File: config.mk
export PLATFORM = asap7
export DESIGN_NAME = exe1_arbiter
export DESIGN_NICKNAME = d
export VERILOG_FILES = /design/src/rtl/exe1_arbiter.sv
export SDC_FILE = /design/constraint.sdc
export NUM_CORES = 1
export LEC_CHECK = 0
export ABC_AREA = 0
export BUFFER_PORTS_ARGS = -buffer_cell BUFx2_ASAP7_75t_R
export CORE_MARGIN = 1
export CORE_UTILIZATION = 40
export CORNER = BC
export CTS_BUF_LIST = BUFx4_ASAP7_75t_R
export CTS_CLUSTER_DIAMETER = 5
export DETAILED_ROUTE_END_ITERATION = 16
export GPL_ROUTABILITY_DRIVEN = 0
export PLACE_DENSITY = 0.77
export REMOVE_ABC_BUFFERS = 1
export SETUP_SLACK_MARGIN = 15.0
export SKIP_LAST_GASP = 1
export SYNTH_ARGS = -nofsm -noshare
export SYNTH_HDL_FRONTEND = slang
export SYNTH_SLANG_ARGS = --single-unit
File: constraint.sdc
# times in ps, capacitances in fF
create_clock -name clk_i -period 190 [get_ports clk_i]
set_input_delay 38 -clock clk_i [delete_from_list [all_inputs] [get_ports clk_i]]
set_output_delay 38 -clock clk_i [all_outputs]
set_load 1 [all_outputs]
File: src/rtl/exe1_arbiter.sv
// Round-robin scheduler sharing one bit-serial exe1 FSM among N_REQ requesters.
// Each grant flushes the shared FSM for one cycle, then streams FRAME_LEN bits from the owner.
module exe1_arbiter #(
    parameter int N_REQ     = 4,
    parameter int FRAME_LEN = 8
) (
    input  logic             clk_i,
    input  logic             rst_ni,
    input  logic [N_REQ-1:0] req_i,
    input  logic [N_REQ-1:0] bit_i,
    output logic [N_REQ-1:0] gnt_o,
    output logic [N_REQ-1:0] bit_ack_o,
    output logic             fsm_rst_no,
    output logic             fsm_in_o,
    output logic             busy_o,
    output logic             frame_done_o
);
    localparam int PW = (N_REQ > 1) ? $clog2(N_REQ) : 1;
    localparam int CW = (FRAME_LEN > 1) ? $clog2(FRAME_LEN) : 1;
    localparam logic [CW-1:0] LAST_CNT = CW'(FRAME_LEN - 1);

    typedef enum logic [1:0] {IDLE, FLUSH, STREAM, DONE} state_t;

    state_t           r_state;
    state_t           w_state_nxt;
    logic [N_REQ-1:0] r_gnt;
    logic [PW-1:0]    r_owner;
    logic [PW-1:0]    r_ptr;
    logic [CW-1:0]    r_cnt;
    logic             r_fsm_rst_n;

    logic [PW-1:0]    w_base;
    logic [PW-1:0]    w_win_idx;
    logic [N_REQ-1:0] w_win_oh;
    logic             w_found;

    // In DONE the search starts after the current owner, which becomes the new pointer.
    always_comb begin
        // NOTE: every variable gets a default first so no path leaves it unassigned (no latch).
        w_base    = (r_state == DONE) ? r_owner : r_ptr;
        w_found   = 1'b0;
        w_win_idx = '0;
        for (int i = 1; i <= N_REQ; i++) begin
            if (!w_found && req_i[(int'(w_base) + i) % N_REQ]) begin
                w_found   = 1'b1;
                w_win_idx = PW'((int'(w_base) + i) % N_REQ);
            end
        end
    end

    assign w_win_oh = {{(N_REQ-1){1'b0}}, 1'b1} << w_win_idx;

    always_ff @(posedge clk_i or negedge rst_ni) begin
        // NOTE: sequential state uses non-blocking assignments so all registers update together.
        if (!rst_ni) r_state <= IDLE;
        else         r_state <= w_state_nxt;
    end

    always_comb begin
        w_state_nxt = r_state;
        case (r_state)
            IDLE:    if (w_found) w_state_nxt = FLUSH;
            FLUSH:   w_state_nxt = STREAM;
            STREAM:  if (r_cnt == LAST_CNT) w_state_nxt = DONE;
            DONE:    w_state_nxt = w_found ? FLUSH : IDLE;
            default: w_state_nxt = IDLE;
        endcase
    end

    always_comb begin
        bit_ack_o    = '0;
        fsm_in_o     = 1'b0;
        if (r_state == STREAM) begin
            bit_ack_o = r_gnt;
            fsm_in_o  = bit_i[r_owner];
        end
        busy_o       = (r_state != IDLE);
        frame_done_o = (r_state == DONE);
    end

    // Grant, pointer, bit counter and the registered reset to the shared FSM.
    always_ff @(posedge clk_i or negedge rst_ni) begin
        if (!rst_ni) begin
            r_gnt       <= '0;
            r_owner     <= '0;
            r_ptr       <= PW'(N_REQ - 1);
            r_cnt       <= '0;
            r_fsm_rst_n <= 1'b1;
        end else begin
            r_fsm_rst_n <= (w_state_nxt != FLUSH);
            case (r_state)
                IDLE, DONE: begin
                    if (r_state == DONE) r_ptr <= r_owner;
                    if (w_found) begin
                        r_gnt   <= w_win_oh;
                        r_owner <= w_win_idx;
                    end else begin
                        r_gnt   <= '0;
                    end
                end
                FLUSH:   r_cnt <= '0;
                STREAM:  r_cnt <= r_cnt + CW'(1);
                default: ;
            endcase
        end
    end

    assign gnt_o      = r_gnt;
    assign fsm_rst_no = r_fsm_rst_n;

endmodule

# Word-level counts from Yosys, hierarchy flattened
# Index checks and enable logic that the tools add are counted.
[word_totals]
regBits = 14
latchBits = 0
mem_bits_rw = 0
romBits = 0
input_bits = 10
output_inout_bits = 12
elab_cells = 72
mem_count = 0
[classes]
addsub = 5
mul = 0
n_div = 0
order_cmp = 5
n_eq_ne = 5
n_shift = 1
mux = 31
n_bitwise = 4
n_reduce_logical = 15
[op_table]
columns = ["op", "count"]
rows = [
  ["3-bit by 4-bit less-than comparator with 1-bit output, second input constant", 4],
  ["1-bit 2-to-1 mux", 15],
  ["2-bit 2-to-1 mux", 7],
  ["1-bit binary-select mux with 2-bit select", 5],
  ["2-bit OR reduction", 5],
  ["4-bit 2-to-1 mux", 2],
  ["2-bit one-hot mux with 4 select lines", 1],
  ["3-bit one-hot mux with 2 select lines", 1],
  ["2-bit by 1-bit adder with 2-bit output, second input constant", 2],
  ["2-bit adder, second input constant", 2],
  ["1-bit AND, first input constant", 4],
  ["2-bit == test, second input constant", 2],
  ["2-bit nonzero test", 2],
  ["1-bit by 2-bit left shift with 4-bit output, first input constant", 1],
  ["3-bit by 1-bit adder with 3-bit output, second input constant", 1],
  ["3-bit == test, second input constant", 1],
  ["1-bit logical AND", 3],
  ["1-bit logical NOT", 3],
  ["2-bit by 3-bit less-than comparator with 1-bit output, second input constant", 1],
  ["2-bit by 1-bit == test with 1-bit output, second input constant", 1],
  ["2-bit logical NOT", 1],
  ["2-bit by 1-bit inequality test with 1-bit output, second input constant", 1],
  ["2-bit AND reduction", 1],
]

# Logic depth before layout (Yosys ltp)
# Gate-level depths: netlist (run 1).
[logic_depth]
depth_word = 21
depth_mapped = 6
ltp_nobuf = 5

# Least setup slack after synthesis (run 1)
# No wires, ideal clock.
[synth_timing]
kind = "reg2reg"
start = "register r_state[0]"
end = "register r_gnt[3] (netlist: gnt_o[3])"
setup_time_ps = 15.6
arrival_ps = 169.1
required_ps = 174.4
slack_ps = 5.2
path_stages_with_launch = 6
path_buffers = 0
period_less_slack_ps = 184.8
path_cell_list = "DFFASRHQNx1 -> OA21x2 -> AO21x2 -> AO32x2 -> OR3x1 -> OAI22x1"
[synth_between]
elab_chain_len = 18
word_cells_on_any_way = 36
cone_classes = "add/sub (4); eq/ne (1); shift (1); mux (22); reduce/logical (8)"
[synth_rtl]
columns = ["element", "line", "source"]
rows = [
  ["start, declared", "24", "state_t r_state;"],
  ["start signal, assigned", "56", "else r_state <= w_state_nxt;"],
  ["2-bit == test", "40, 91", ""],
  ["2-bit 2-to-1 mux", "n/a", ""],
  ["2-bit by 1-bit adder with 2-bit output", "44, 46", ""],
  ["1-bit binary-select mux with 2-bit select", "44", "if (!w_found && req_i[(int'(w_base) + i) % N_REQ]) begin"],
  ["1-bit 2-to-1 mux (implied by the code) (2 in series)", "44", ""],
  ["1-bit 2-to-1 mux", "44", ""],
  ["1-bit logical NOT", "44", ""],
  ["1-bit logical AND", "44", ""],
  ["1-bit 2-to-1 mux", "44", ""],
  ["1-bit logical NOT", "44", ""],
  ["1-bit logical AND", "44", ""],
  ["1-bit 2-to-1 mux", "44", ""],
  ["1-bit logical NOT", "44", ""],
  ["1-bit logical AND", "44", ""],
  ["2-bit 2-to-1 mux", "44", ""],
  ["1-bit by 2-bit left shift with 4-bit output", "51", "assign w_win_oh = {{(N_REQ-1){1'b0}}, 1'b1} << w_win_idx;"],
  ["4-bit 2-to-1 mux", "94", "if (w_found) begin"],
  ["end signal, assigned", "95", "r_gnt <= w_win_oh;"],
  ["end, declared", "26", "logic [N_REQ-1:0] r_gnt;"],
]
# Several ways; a longest one is shown, not always the timed one. The select of a mux whose other input is x is not followed.
# A chain may end at the register's enable or synchronous reset.

# Worst setup path in the final report (run 1)
[layout_timing]
start = "register r_state[1]"
end = "output port fsm_in_o"
[layout_between]
elab_chain_len = 2
[layout_rtl]
columns = ["element", "line", "source"]
rows = [
  ["2-bit == test", "73", "if (r_state == STREAM) begin"],
  ["1-bit 2-to-1 mux", "73", ""],
  ["end, declared", "14", "output logic fsm_in_o,"],
]
# No other way between the ends.

==> metrics list, run 1 <==
* Outcome: complete, but fails checks
- Violations in the final reports: setup timing
- Sequential cells were found to cover 44.1% of the synthesized design area.
* DRC viols: 0
* Layout cell share with drive strength beyond 1: 42.9%
* Total number of clock tree sinks: 14
* Worst hold slack across all endpoints: 4.89 ps
- The number of clock buffers added by TritonCTS is 3.
- The design draws 909 uW.
* Total length of routed M4 wires: between 20 and 25 microns
- Setup violations remaining at the end of the flow were counted as 9.
- For this block, wires on M2 add up to 84 microns.
- Entering global routing, the biggest net connects 15 pins.
- M4 track utilization from global routing: 1.52%
* Leading cell type in the layout, fill and taps excluded: BUFx2_ASAP7_75t_R
- The max-slew violation count is 0.
- Number of diodes: 0
* First-pass GRT wire length: between 400 and 500 microns
- The min-delay analysis places its worst path in the category input pin to asynchronous set/reset pin.
* Total length of routed wires: 237 microns
- Mapped Cells: 88
- Worst setup SP type: flip-flop
- In the post-route analysis, the smallest setup slack over all paths is -18.0 ps.
- Number of nets with antenna violations after detailed routing: 0
* Area grow syn2layout: 41.3%
- Measured along the x axis, the die boundary spans 7.49 microns.
* Cell types with the largest area share after synthesis: DFFASRHQNx1_ASAP7_75t_R (44%), INVx1_ASAP7_75t_R (7.6%), NAND2x1_ASAP7_75t_R (4.4%)
* First-pass detailed-route iteration total: 2
- After detailed routing, the number of vias per cell comes to 5.47.
- In the global route stage, M2 resource usage came out at 11.2%.
- Max Clk Rate: 4.81 GHz
* Fin Setup TNS: -84.3 ps
- The floorplan has 20 rows.
* Worst path max stage delay: 52 ps
- Critical path cell sequence: BUFx3 -> INVx2 -> NAND2x1 -> INVx1 -> OA211x2 -> BUFx3
- Number of nets in the layout: 151
* Iteration-0 DRC count of the detailed router: 12
- RSZ-0062 raised after global routing: true
- Counting distinct cell types in the post-synthesis netlist gives 27.
- Once the floorplan was initialized, standard cells occupied 40.9% of the core.
* Count of buffer and inverter cells on the critical path: 4
* Number of global-route vias before repair: just under 1000
* Setup slack after placement: approximately 4.5 ps
- Critical path fanouts, max: 3
- In this run the most used layer during global routing was M3.
* Worst rel slew slack: 84.2%
* Number of buffers on the longest clock path: 2
- Area of the placeable core: 29.5 sq um
* Filler cells: 172
- After clock tree synthesis, the clock-pin slew on the worst setup and hold paths is ~14 ps.
- Across all layers, the routed design uses 984 vias.
- Area share of the leading cell type in the synthesized netlist: 44.1%
- In this run the power density over the cells is around 53000 nW/um^2.
* Slowest stage cell on the critical path: DFFASRHQNx1_ASAP7_75t_R
- Detailed-routed wire length on M3: about 120 microns
* Clock root cell: BUFx4_ASAP7_75t_R
* Clock insertion delay at the later pin of the skew report: 37 ps
- The cell that appears most often on the critical path is BUFx3_ASAP7_75t_R.
- For this run, global-route usage on M3 was measured as a little under an eighth.
- The mapped netlist covers 12.0 sq um.
- STA classifies the critical path endpoint as an output port.
- Across the routed clock network, the largest skew measured is 1.60 ps.
- Commonest cells after routing, fill and taps aside: BUFx2_ASAP7_75t_R (19), INVx1_ASAP7_75t_R (18), BUFx3_ASAP7_75t_R (17)
* Leakage component of the power: a little under 0.008 uW
- Max-cap violation count: 0
* Tcrit/Tclk final: 109%
- Top-level I/O count: 22
- Flop and latch count out of synthesis: 14
- Grouping stages by cell kind, the critical path spends the most delay in flip-flops.
- For the pin with the worst max-slew slack, the measured transition is roughly 50 ps.
* Total number of H-tree levels: 1
- Final-report hold violation count: 0
* CTS tree: done
* DPL Wire Length: 185 microns
- Peak supply drop: about 22 mV
- Count of buffers from port buffering: 21
- The die covers 56.1 sq um.
- Mean instance size in the synthesized netlist: 0.137 sq um
- Dividing the detail-routed wire length by the instance count gives 1.32 microns.
* Required time at the endpoint of the critical path: roughly 150 ps
* Largest area contributor in the netlist: DFFASRHQNx1_ASAP7_75t_R
- GRT Overall Usage: 5.36%
- Data arrival time at the worst-slack endpoint: 170 ps
* Period minus WS final: 208 ps
- Final global-route overflow total: 0
- The critical path is of the flip-flop to output port type.
- For this run, the number of Yosys warnings is 1.
* Chip Height: 7.49 microns
==> cells in the mapped netlist <==
master	n
AND2x2_ASAP7_75t_R	2
AND3x1_ASAP7_75t_R	4
AO21x1_ASAP7_75t_R	5
AO21x2_ASAP7_75t_R	1
AO22x1_ASAP7_75t_R	2
AO32x1_ASAP7_75t_R	3
AO32x2_ASAP7_75t_R	1
AOI211x1_ASAP7_75t_R	1
AOI221x1_ASAP7_75t_R	1
AOI22x1_ASAP7_75t_R	1
BUFx2_ASAP7_75t_R	1
BUFx6f_ASAP7_75t_R	1
DFFASRHQNx1_ASAP7_75t_R	14
INVx1_ASAP7_75t_R	21
NAND2x1_ASAP7_75t_R	6
NOR2x2_ASAP7_75t_R	1
NOR3x1_ASAP7_75t_R	1
OA211x2_ASAP7_75t_R	2
OA21x2_ASAP7_75t_R	3
OAI21x1_ASAP7_75t_R	3
OAI22x1_ASAP7_75t_R	3
OR2x2_ASAP7_75t_R	2
OR3x1_ASAP7_75t_R	3
OR4x1_ASAP7_75t_R	3
TIEHIx1_ASAP7_75t_R	1
XNOR2x2_ASAP7_75t_R	1
XOR2x2_ASAP7_75t_R	1
==> final cells by class <==
class | instances | area, sq um | area share [%]
Sequential cell | 14 | 5.31 | 31.2
Inverter | 21 | 0.962 | 5.66
Tap cell | 40 | 1.17 | 6.86
Tie cell | 14 | 0.612 | 3.60
Multi-Input combinational cell | 50 | 5.58 | 32.8
Timing Repair Buffer | 37 | 3.02 | 17.7
Clock buffer | 3 | 0.306 | 1.80
Clock inverter | 1 | 0.0583 | 0.343
==> kinds of logic (layout without fill, tap and decap cells) <==
kind of cell / after synthesis / after routing / share of synthesized area (%)
flops: 14 / 14 / 44.1
compound gates: 26 / 26 / 26.0
other cells: 1 / 14 / 0.363
buf+inv: 23 / 62 / 9.44
xor+xnor: 2 / 2 / 2.66
simple gates: 22 / 22 / 17.4
==> metrics by stage <==
step                      util (%)  area (sq um)  instances
after floorplan                  -          12.4         99
after global placement        52.4          15.4        164
after detailed placement      52.4          15.4        164
after CTS                     55.7          16.4        174
after global routing          57.8          17.0        180
final                         57.8          17.0        180
==> per-layer routing <==
| layer | up-vias | share of wire (%) |
|---|---|---|
| M5 | 0 | 3.4 |
| M7 | - | 0 |
| M4 | 15 | 8.9 |
| M2 | 518 | 35 |
| M1 | 388 | - |
| M6 | 0 | 0 |
| M3 | 63 | 52 |
==> power breakdown <==
| group | switching (uW) | internal (uW) | leakage (uW) |
|---|---|---|---|
| registers | 45.0 | 190 | 0.00160 |
| clock network | 38.2 | 39.5 | 0.000261 |
| logic | 288 | 308 | 0.00603 |
==> state kept, by name, indices dropped and copies added, names as in the netlist <==
signal      flops
r_ptr           2
fsm_rst_no      1
r_state         2
r_owner         2
r_cnt           3
gnt_o           4
==> final timing paths <==
kind / cells past startpoint / end / slack [ps] / startpoint
worst max register to register: 6 / gnt_o[3] / -4 / r_state[1]
worst min register to register: 1 / gnt_o[3] / 39 / gnt_o[3]
worst min-delay path: 1 / r_cnt[2] / 5 / rst_ni
worst max-delay path: 6 / fsm_in_o / -18 / r_state[1]
min in group clk_i: 4 / r_owner[0] / 34 / req_i[0]
max in group asynchronous: 1 / r_ptr[1] / 158 / rst_ni
==> timing repair <==
item | 4_1_cts | 5_1_grt
pin swaps | 7 | 2
setup buffers | 6 | 6
hold buffers | 0 | 0
setup endpoints to repair | 10 | 12
gates resized for setup | 5 | 4
(Power assumes the default switching activity.)
==> run 2: changes to the inputs <==
==> constraint.sdc (replaced) <==
# times in ps, capacitances in fF
create_clock -name clk_i -period 190 [get_ports clk_i]
set_input_delay 9.5 -clock clk_i [delete_from_list [all_inputs] [get_ports clk_i]]
set_output_delay 9.5 -clock clk_i [all_outputs]
set_load 1 [all_outputs]
==> run 2 against run 1 <==
The flow finishes with violations (hold timing). Largest power group unchanged. Clock power about the same. Power decreased by 1.8%. Register-to-register slack improved by 9.9 ps. Sequential share of layout area increased by 0.080 points. Combinational power decreased by 2%. First-iteration DRC count decreased by 17%. Count of clock-buffer cells in the layout unchanged. Die area unchanged. Non-clock buffer count decreased by 1. Sequential power about the same.
==> metrics list, run 2 (synthesis results as in run 1) <==
- Classification of the worst setup path: flip-flop to flip-flop (was flip-flop to output port)
- Commonest cells after routing, fill and taps aside: BUFx2_ASAP7_75t_R (22), INVx1_ASAP7_75t_R (18), DFFASRHQNx1_ASAP7_75t_R (14), TIEHIx1_ASAP7_75t_R (14), BUFx3_ASAP7_75t_R (14) (was BUFx2_ASAP7_75t_R (19), INVx1_ASAP7_75t_R (18), BUFx3_ASAP7_75t_R (17))
- Via count: 968 (was 984)
* Critical path fanouts, max: 6 (was 3)
* CTS Buf Count: 3 (unchanged)
* Setup violations, final: 0 (was 9)
- The number of antenna cells inserted is 0 (unchanged).
- The endpoint arrival time on the critical path came to 207 ps (was 170 ps).
* Worst setup SP type: flip-flop (unchanged)
* Iteration-0 DRC count of the detailed router: 10 (was 12)
* Placed instance area: 15.6 sq um (was 15.4 sq um)
- Period minus WS final: 184 ps (was 208 ps)
- Worst Reg2Reg Path Length in Cells: 5 (was 6)
- DRC viols: 0 (unchanged)
- Outcome: complete, but fails checks (unchanged).
* Count of buffers from port buffering: 21 (unchanged)
* Worst hold slack across all endpoints: -0.738 ps (was 4.89 ps)
- The final critical-path share of the clock period is 96.9% (was 109%).
- The sum of routed wire length over all layers is 241 microns (was 237 microns).
* Storage element area: 5.31 sq um (unchanged)
- Total number of clock tree sinks: 14 (unchanged)
- Per-cell routed wire length: 1.35 microns (was 1.32 microns)
* Leakage component of the power: 0.00787 uW (was 0.00789 uW)
- The core region area is 29.5 sq um (unchanged).
* Number of nets in the layout: 150 (was 151)
* Max Clk Rate: 5.43 GHz (was 4.81 GHz)
* GRT Overall Usage: 5.51% (was 5.36%)
* Final core area utilization: 57.6% (was 57.8%)
- The die width is 7.49 microns (unchanged).
- Violations in the final reports: hold timing (was setup timing).
* Post-DR vias/cell: 5.41 (was 5.47)
- Worst reg2reg setup slack: 6 ps (was -4 ps)
- The number of endpoints with negative hold slack in the final report came to 3 (was 0).
* Clock slew seen by the registers of the worst setup and hold paths: 14 ps (about the same)
- The length of routed wiring on M2 is 85 microns (was 84 microns).
* Number of buffers on the longest clock path: 2 (unchanged)
- Worst rel slew slack: 84.2% (about the same)
* Detailed-routed wire length on M3: 124 microns (was 123 microns)
* Number of flip-flops in the largest register: 4 (unchanged)
* Worst min-delay path category: input pin to asynchronous set/reset pin (unchanged)
* Area grow syn2layout: 40.9% (was 41.3%)
* Initial cell density of the core: 40.9% (unchanged)
- The maximum clock skew at final layout was 1.78 ps (was 1.60 ps).
- Required time at the endpoint of the critical path: 213 ps (was 152 ps)
* Type of element capturing the critical path: flip-flop (was output port)
- Die Area: 56.1 sq um (unchanged)
- Final max-slew violation count: 0 (unchanged)
- Worst slew pin tran: 50.5 ps (was 50.6 ps)
* First-pass detailed-route iteration total: 2 (unchanged)
- The overflow left after global routing was 0 (unchanged).
- RSZ-0062 raised after global routing: true (unchanged)
- The post-layout instance area is 17.0 sq um (about the same).
* First-pass GRT wire length: 407 microns (was 401 microns)
* Max-cap violation count: 0 (unchanged)
* Multi-input gate area: 5.70 sq um (was 5.58 sq um)
- Critical R2R Capture: gnt_o[3] (unchanged)
* Clock root cell: BUFx4_ASAP7_75t_R (unchanged)
* Clock insertion delay at the later pin of the skew report: 37 ps (about the same)
- Leading cell type in the layout, fill and taps excluded: BUFx2_ASAP7_75t_R (unchanged)
- The critical register-to-register path startpoint is r_state[1] (unchanged).
- Top-level I/O count: 22 (unchanged)
- The filler cell count in the final layout came to 153 (was 172).
- The detailed placement HPWL came to 192 microns (was 185 microns).
- The CTS tree is done (unchanged).
* Chip Height: 7.49 microns (unchanged)
* Number of nets with antenna violations after detailed routing: 0 (unchanged)
- The power density normalized to cell area was 52600 nW/um^2 (was 53400 nW/um^2).
- The number of global-route vias before repair was 968 (was 977).
- Layout cell share with drive strength beyond 1: 43.2% (was 42.9%)
- Peak supply drop: 20.6 mV (was 21.9 mV)
- The sum of M4 wire segment lengths after detailed routing came to 19 microns (was 21 microns).
- The number of H-tree branching levels came to 1 (unchanged).
* Rows: 20 (unchanged)
- The largest net degree at the start of global routing was 15 (unchanged).
run 2: area by class of cell:
cell class	instances	area share, %
sequential	14	31.3
clock buffer	3	1.80
inverter	21	5.84
multi-input combinational	50	33.6
tap	40	6.87
timing repair buffer	36	16.7
tie	14	3.61
clock inverter	1	0.344
run 2: worst max path at each step:
| stage | start | endpoint | slack [ps] | depth (start not counted) |
|---|---|---|---|---|
| final | r_state[1] | gnt_o[3] | 6 | 5 |
| after global routing | r_state[1] | fsm_in_o | 2 | 6 |
| after CTS | r_state[1] | gnt_o[3] | 8 | 5 |
| after detailed placement | r_state[1] | gnt_o[3] | 4 | 5 |
| after global placement | r_state[1] | gnt_o[3] | 7 | 5 |
| after floorplan | r_state[0] | gnt_o[3] | -20 | 5 |
run 2: metrics by stage:
step	worst slack, ps	setup TNS (ps)	std cells	power [uW]
floorplan	-19.6	-61.9	99	615
global placement	6.67	0	166	739
detailed placement	3.57	0	166	747
CTS	7.65	0	178	881
global route	1.69	0	179	927
finish	5.80	0	179	893
run 2: where the power goes:
part / total, uW / switching [uW] / internal, uW
combinational: 582 / 291 / 291
clock: 77.8 / 38.3 / 39.5
sequential: 233 / 43.1 / 190
run 2: worst max-delay path, stage by stage, from the launching register on:
cell and delay [ps]:
DFFASRHQNx1_ASAP7_75t_R 55, OA21x2_ASAP7_75t_R 24, AO21x2_ASAP7_75t_R 25, AO32x2_ASAP7_75t_R 31, OR3x1_ASAP7_75t_R 23, OAI22x1_ASAP7_75t_R 11
run 2: repair_timing:
| action | in CTS | in global routing |
|---|---|---|
| hold buffers | 2 | 0 |
| setup buffers | 6 | 1 |
| gates resized for setup | 8 | 2 |
| pin swaps | 6 | 6 |
| setup endpoints to repair | 10 | 12 |
| hold endpoints to repair | 14 | 0 |
run 2: routing by layer:
metal / GRT usage, % / share of wire, % / vias to the layer above
M1: - / - / 386
M2: 10.6 / 35 / 520
M3: 11.9 / 51 / 49
M4: 2.25 / 7.9 / 13
M5: 2.07 / 4.6 / 0
M6: 0 / 0 / 0
M7: 0 / 0 / -
==> run 3: changes to the inputs <==
- CORE_UTILIZATION: 40 -> 50
- PLACE_DENSITY: 0.77 -> 0.9
==> run 3 against run 2 <==
The flow now finishes without violations. Final area is 0.95% higher. Setup slack worse by 2.9 ps. Worst hold slack improved by 1.0 ps. First-iteration DRC count is 30% lower. Non-clock buffer count is 5 higher. Critical path depth rose by 1. Final cell count down 1.1%. Power grew 3.3%. Clock power decreased by 7.7%. Sequential share of layout area is 0.29 points lower. Sequential cell count did not move. Largest power group unchanged.
==> metrics list, run 3 (synthesis results as in run 1) <==
* Die Area: 47.7 sq um (was 56.1 sq um)
- The headroom to the max-slew limit came to 84.3% (was 84.2%).
- Rows: 17 (was 20)
* Width of the die: 6.91 microns (was 7.49 microns)
- CTS tree: done (unchanged)
- The clock-pin slew of the registers on the worst-case setup and hold paths came to 13 ps (was 14 ps).
- Area of the placeable core: 22.3 sq um (was 29.5 sq um)
* Data arrival time at the worst-slack endpoint: 211 ps (was 207 ps)
- The initial core utilization came to 54.0% (was 40.9%).
* Chip Height: 6.91 microns (was 7.49 microns)
- Total length of routed wires: 262 microns (was 241 microns)
- Number of buffers on the longest clock path: 2 (unchanged)
- The largest net degree at the start of global routing came to 15 (unchanged).
- The category of the most critical setup path is flip-flop to flip-flop (unchanged).
- Peak supply drop: 16.6 mV (was 20.6 mV)
- The max-slew violation count was 0 (unchanged).
* Count of buffers from port buffering: 21 (unchanged)
- The fraction of final layout cells sized beyond drive strength 1 came to 42.7% (was 43.2%).
- The detailed placement HPWL was 196 microns (was 192 microns).
* Final core area utilization: 76.8% (was 57.6%)
* Leakage component of the power: 0.00809 uW (was 0.00787 uW)
- The post-layout instance area came to 17.1 sq um (was 17.0 sq um).
* Worst Skew: 1.34 ps (was 1.78 ps)
- Detailed-routed wire length on M3: 145 microns (was 124 microns)
- The kind of start point of the critical path was a flip-flop (unchanged).
- The via count came to 1032 (was 968).
- The number of maximum-capacitance violations is 0 (unchanged).
* Clock root cell: BUFx4_ASAP7_75t_R (unchanged)
- Placed instance area: 15.4 sq um (was 15.6 sq um)
* Number of nets in the layout: 155 (was 150)
* Post-DR vias/cell: 5.83 (was 5.41)
* GRT Overall Usage: 6.74% (was 5.51%)
- The CTS buffer count came to 3 (unchanged).
- Total power consumption of the routed design: 922 uW (was 893 uW)
- Type of element capturing the critical path: flip-flop (unchanged)
- The clock sink total is 14 (unchanged).
- Number of flip-flops in the largest register: 4 (unchanged)
* Top-level I/O count: 22 (unchanged)
- The remaining number of nets flagged by the antenna check after routing was 0 (unchanged).
- The post-route worst hold slack is 0.278 ps (was -0.738 ps).
- Number of global-route vias before repair: 966 (was 968)
* Total number of H-tree levels: 1 (unchanged)
- The final period demand of the worst path was 187 ps (was 184 ps).
- Max Clk Rate: 5.34 GHz (was 5.43 GHz)
* Iteration-0 DRC count of the detailed router: 7 (was 10)
- Leading cell type in the layout, fill and taps excluded: BUFx2_ASAP7_75t_R (unchanged)
* Area grow syn2layout: 42.3% (was 40.9%)
- The number of antenna cells inserted is 0 (unchanged).
- Power Dens Cells: 53800 nW/um^2 (was 52600 nW/um^2)
* Required time at the endpoint of the critical path: 214 ps (was 213 ps)
* Commonest cells after routing, fill and taps aside: BUFx2_ASAP7_75t_R (22), INVx1_ASAP7_75t_R (20), BUFx3_ASAP7_75t_R (18) (was BUFx2_ASAP7_75t_R (22), INVx1_ASAP7_75t_R (18), DFFASRHQNx1_ASAP7_75t_R (14), TIEHIx1_ASAP7_75t_R (14), BUFx3_ASAP7_75t_R (14))
- Final global-route overflow total: 0 (unchanged)
- The largest fanout on the critical path came to 6 (unchanged).
- The post-detailed-route DRC marker count is 0 (unchanged).
* Filler cells: 112 (was 153)
* Setup violations, final: 0 (unchanged)
- First-pass detailed-route iteration total: 2 (unchanged)
- The number of endpoints with negative hold slack in the final report is 0 (was 3).
- First-pass GRT wire length: 414 microns (was 407 microns)
- Tcrit/Tclk final: 98.5% (was 96.9%)
* Per-cell routed wire length: 1.48 microns (was 1.35 microns)
- The later-pin clock latency in the skew report came to 36 ps (was 37 ps).
- RSZ-0062 raised after global routing: true (unchanged)
* Outcome: finished, final reports clean (was complete, but fails checks)
- Worst slew pin tran: 50.2 ps (was 50.5 ps)
- Worst min-delay path category: input pin to asynchronous set/reset pin (unchanged)
- Total length of routed M4 wires: 23 microns (was 19 microns)
- The length of routed wiring on M2 came to 83 microns (was 85 microns).
run 3: changes by cell type in the layout (fill, tap and decap cells not counted):
| cell | change |
|---|---|
| BUFx3_ASAP7_75t_R | +4 |
| INVx1_ASAP7_75t_R | +2 |
| AO22x2_ASAP7_75t_R | -1 |
| AND2x4_ASAP7_75t_R | -1 |
| BUFx6f_ASAP7_75t_R | +1 |
| AO22x1_ASAP7_75t_R | +1 |
| AND2x2_ASAP7_75t_R | +1 |
| INVx2_ASAP7_75t_R | -3 |
run 3: where the power goes:
part	total, uW	leakage [uW]	switching, uW	internal (uW)
sequential	230	0.00160	39.8	190
clock	71.8	0.000228	33.9	37.9
combinational	620	0.00626	305	315
total	922	0.00809	379	543
run 3: what timing repair did:
item                                   CTS  global route
resized for setup                        3             5
endpoints found under the hold margin   14             0
pin swaps                                3             2
hold buffers                             2             0
setup endpoints to repair                9             7
setup buffers                            7             6
run 3: per-layer routing:
| metal | track usage [%] | part of all wire, % | vias up |
|---|---|---|---|
| M4 | 2.23 | 8.8 | 15 |
| M2 | 12.8 | 32 | 554 |
| M7 | 0 | 0 | - |
| M5 | 2.45 | 3.4 | 0 |
| M6 | 0 | 0 | 0 |
| M3 | 15.1 | 55 | 68 |
| M1 | - | - | 395 |
run 3: path summary, 6_finish.rpt:
| check | to | from | slack (ps) | cells after the start |
|---|---|---|---|---|
| max | gnt_o[3] | r_state[1] | 3 | 6 |
| min | r_cnt[0] | rst_ni | 0.3 | 3 |
| max reg2reg | gnt_o[3] | r_state[1] | 3 | 6 |
| min reg2reg | gnt_o[1] | gnt_o[1] | 39 | 1 |
| max in group asynchronous | r_ptr[1] | rst_ni | 163 | 3 |
| min in group clk_i | r_owner[0] | req_i[0] | 6 | 4 |
run 3: per-stage QoR:
stage / setup WS (ps) / std cells / setup TNS [ps]
3_3_place_gp: 6.90 / 159 / 0
3_5_place_dp: 2.98 / 159 / 0
6_report: 2.86 / 177 / 0
4_1_cts: 5.85 / 171 / 0
2_1_floorplan: -19.6 / 99 / -61.9
5_1_grt: 0.130 / 177 / 0
run 3: critical path, cell delays in order (launching register included):
cell	delay (ps)
DFFASRHQNx1_ASAP7_75t_R	45
BUFx3_ASAP7_75t_R	20
OA21x2_ASAP7_75t_R	19
AO21x2_ASAP7_75t_R	24
AO32x2_ASAP7_75t_R	31
OR3x1_ASAP7_75t_R	23
OAI22x1_ASAP7_75t_R	11
run 3: final cells by class:
class | count | area, sq um | share of cell area (%)
tie | 14 | 0.612 | 3.57
sequential | 14 | 5.31 | 31.0
multi-input combinational | 50 | 5.63 | 32.9
clock buffer | 3 | 0.306 | 1.79
tap | 34 | 0.991 | 5.79
timing repair buffer | 41 | 3.32 | 19.4
inverter | 21 | 0.962 | 5.62
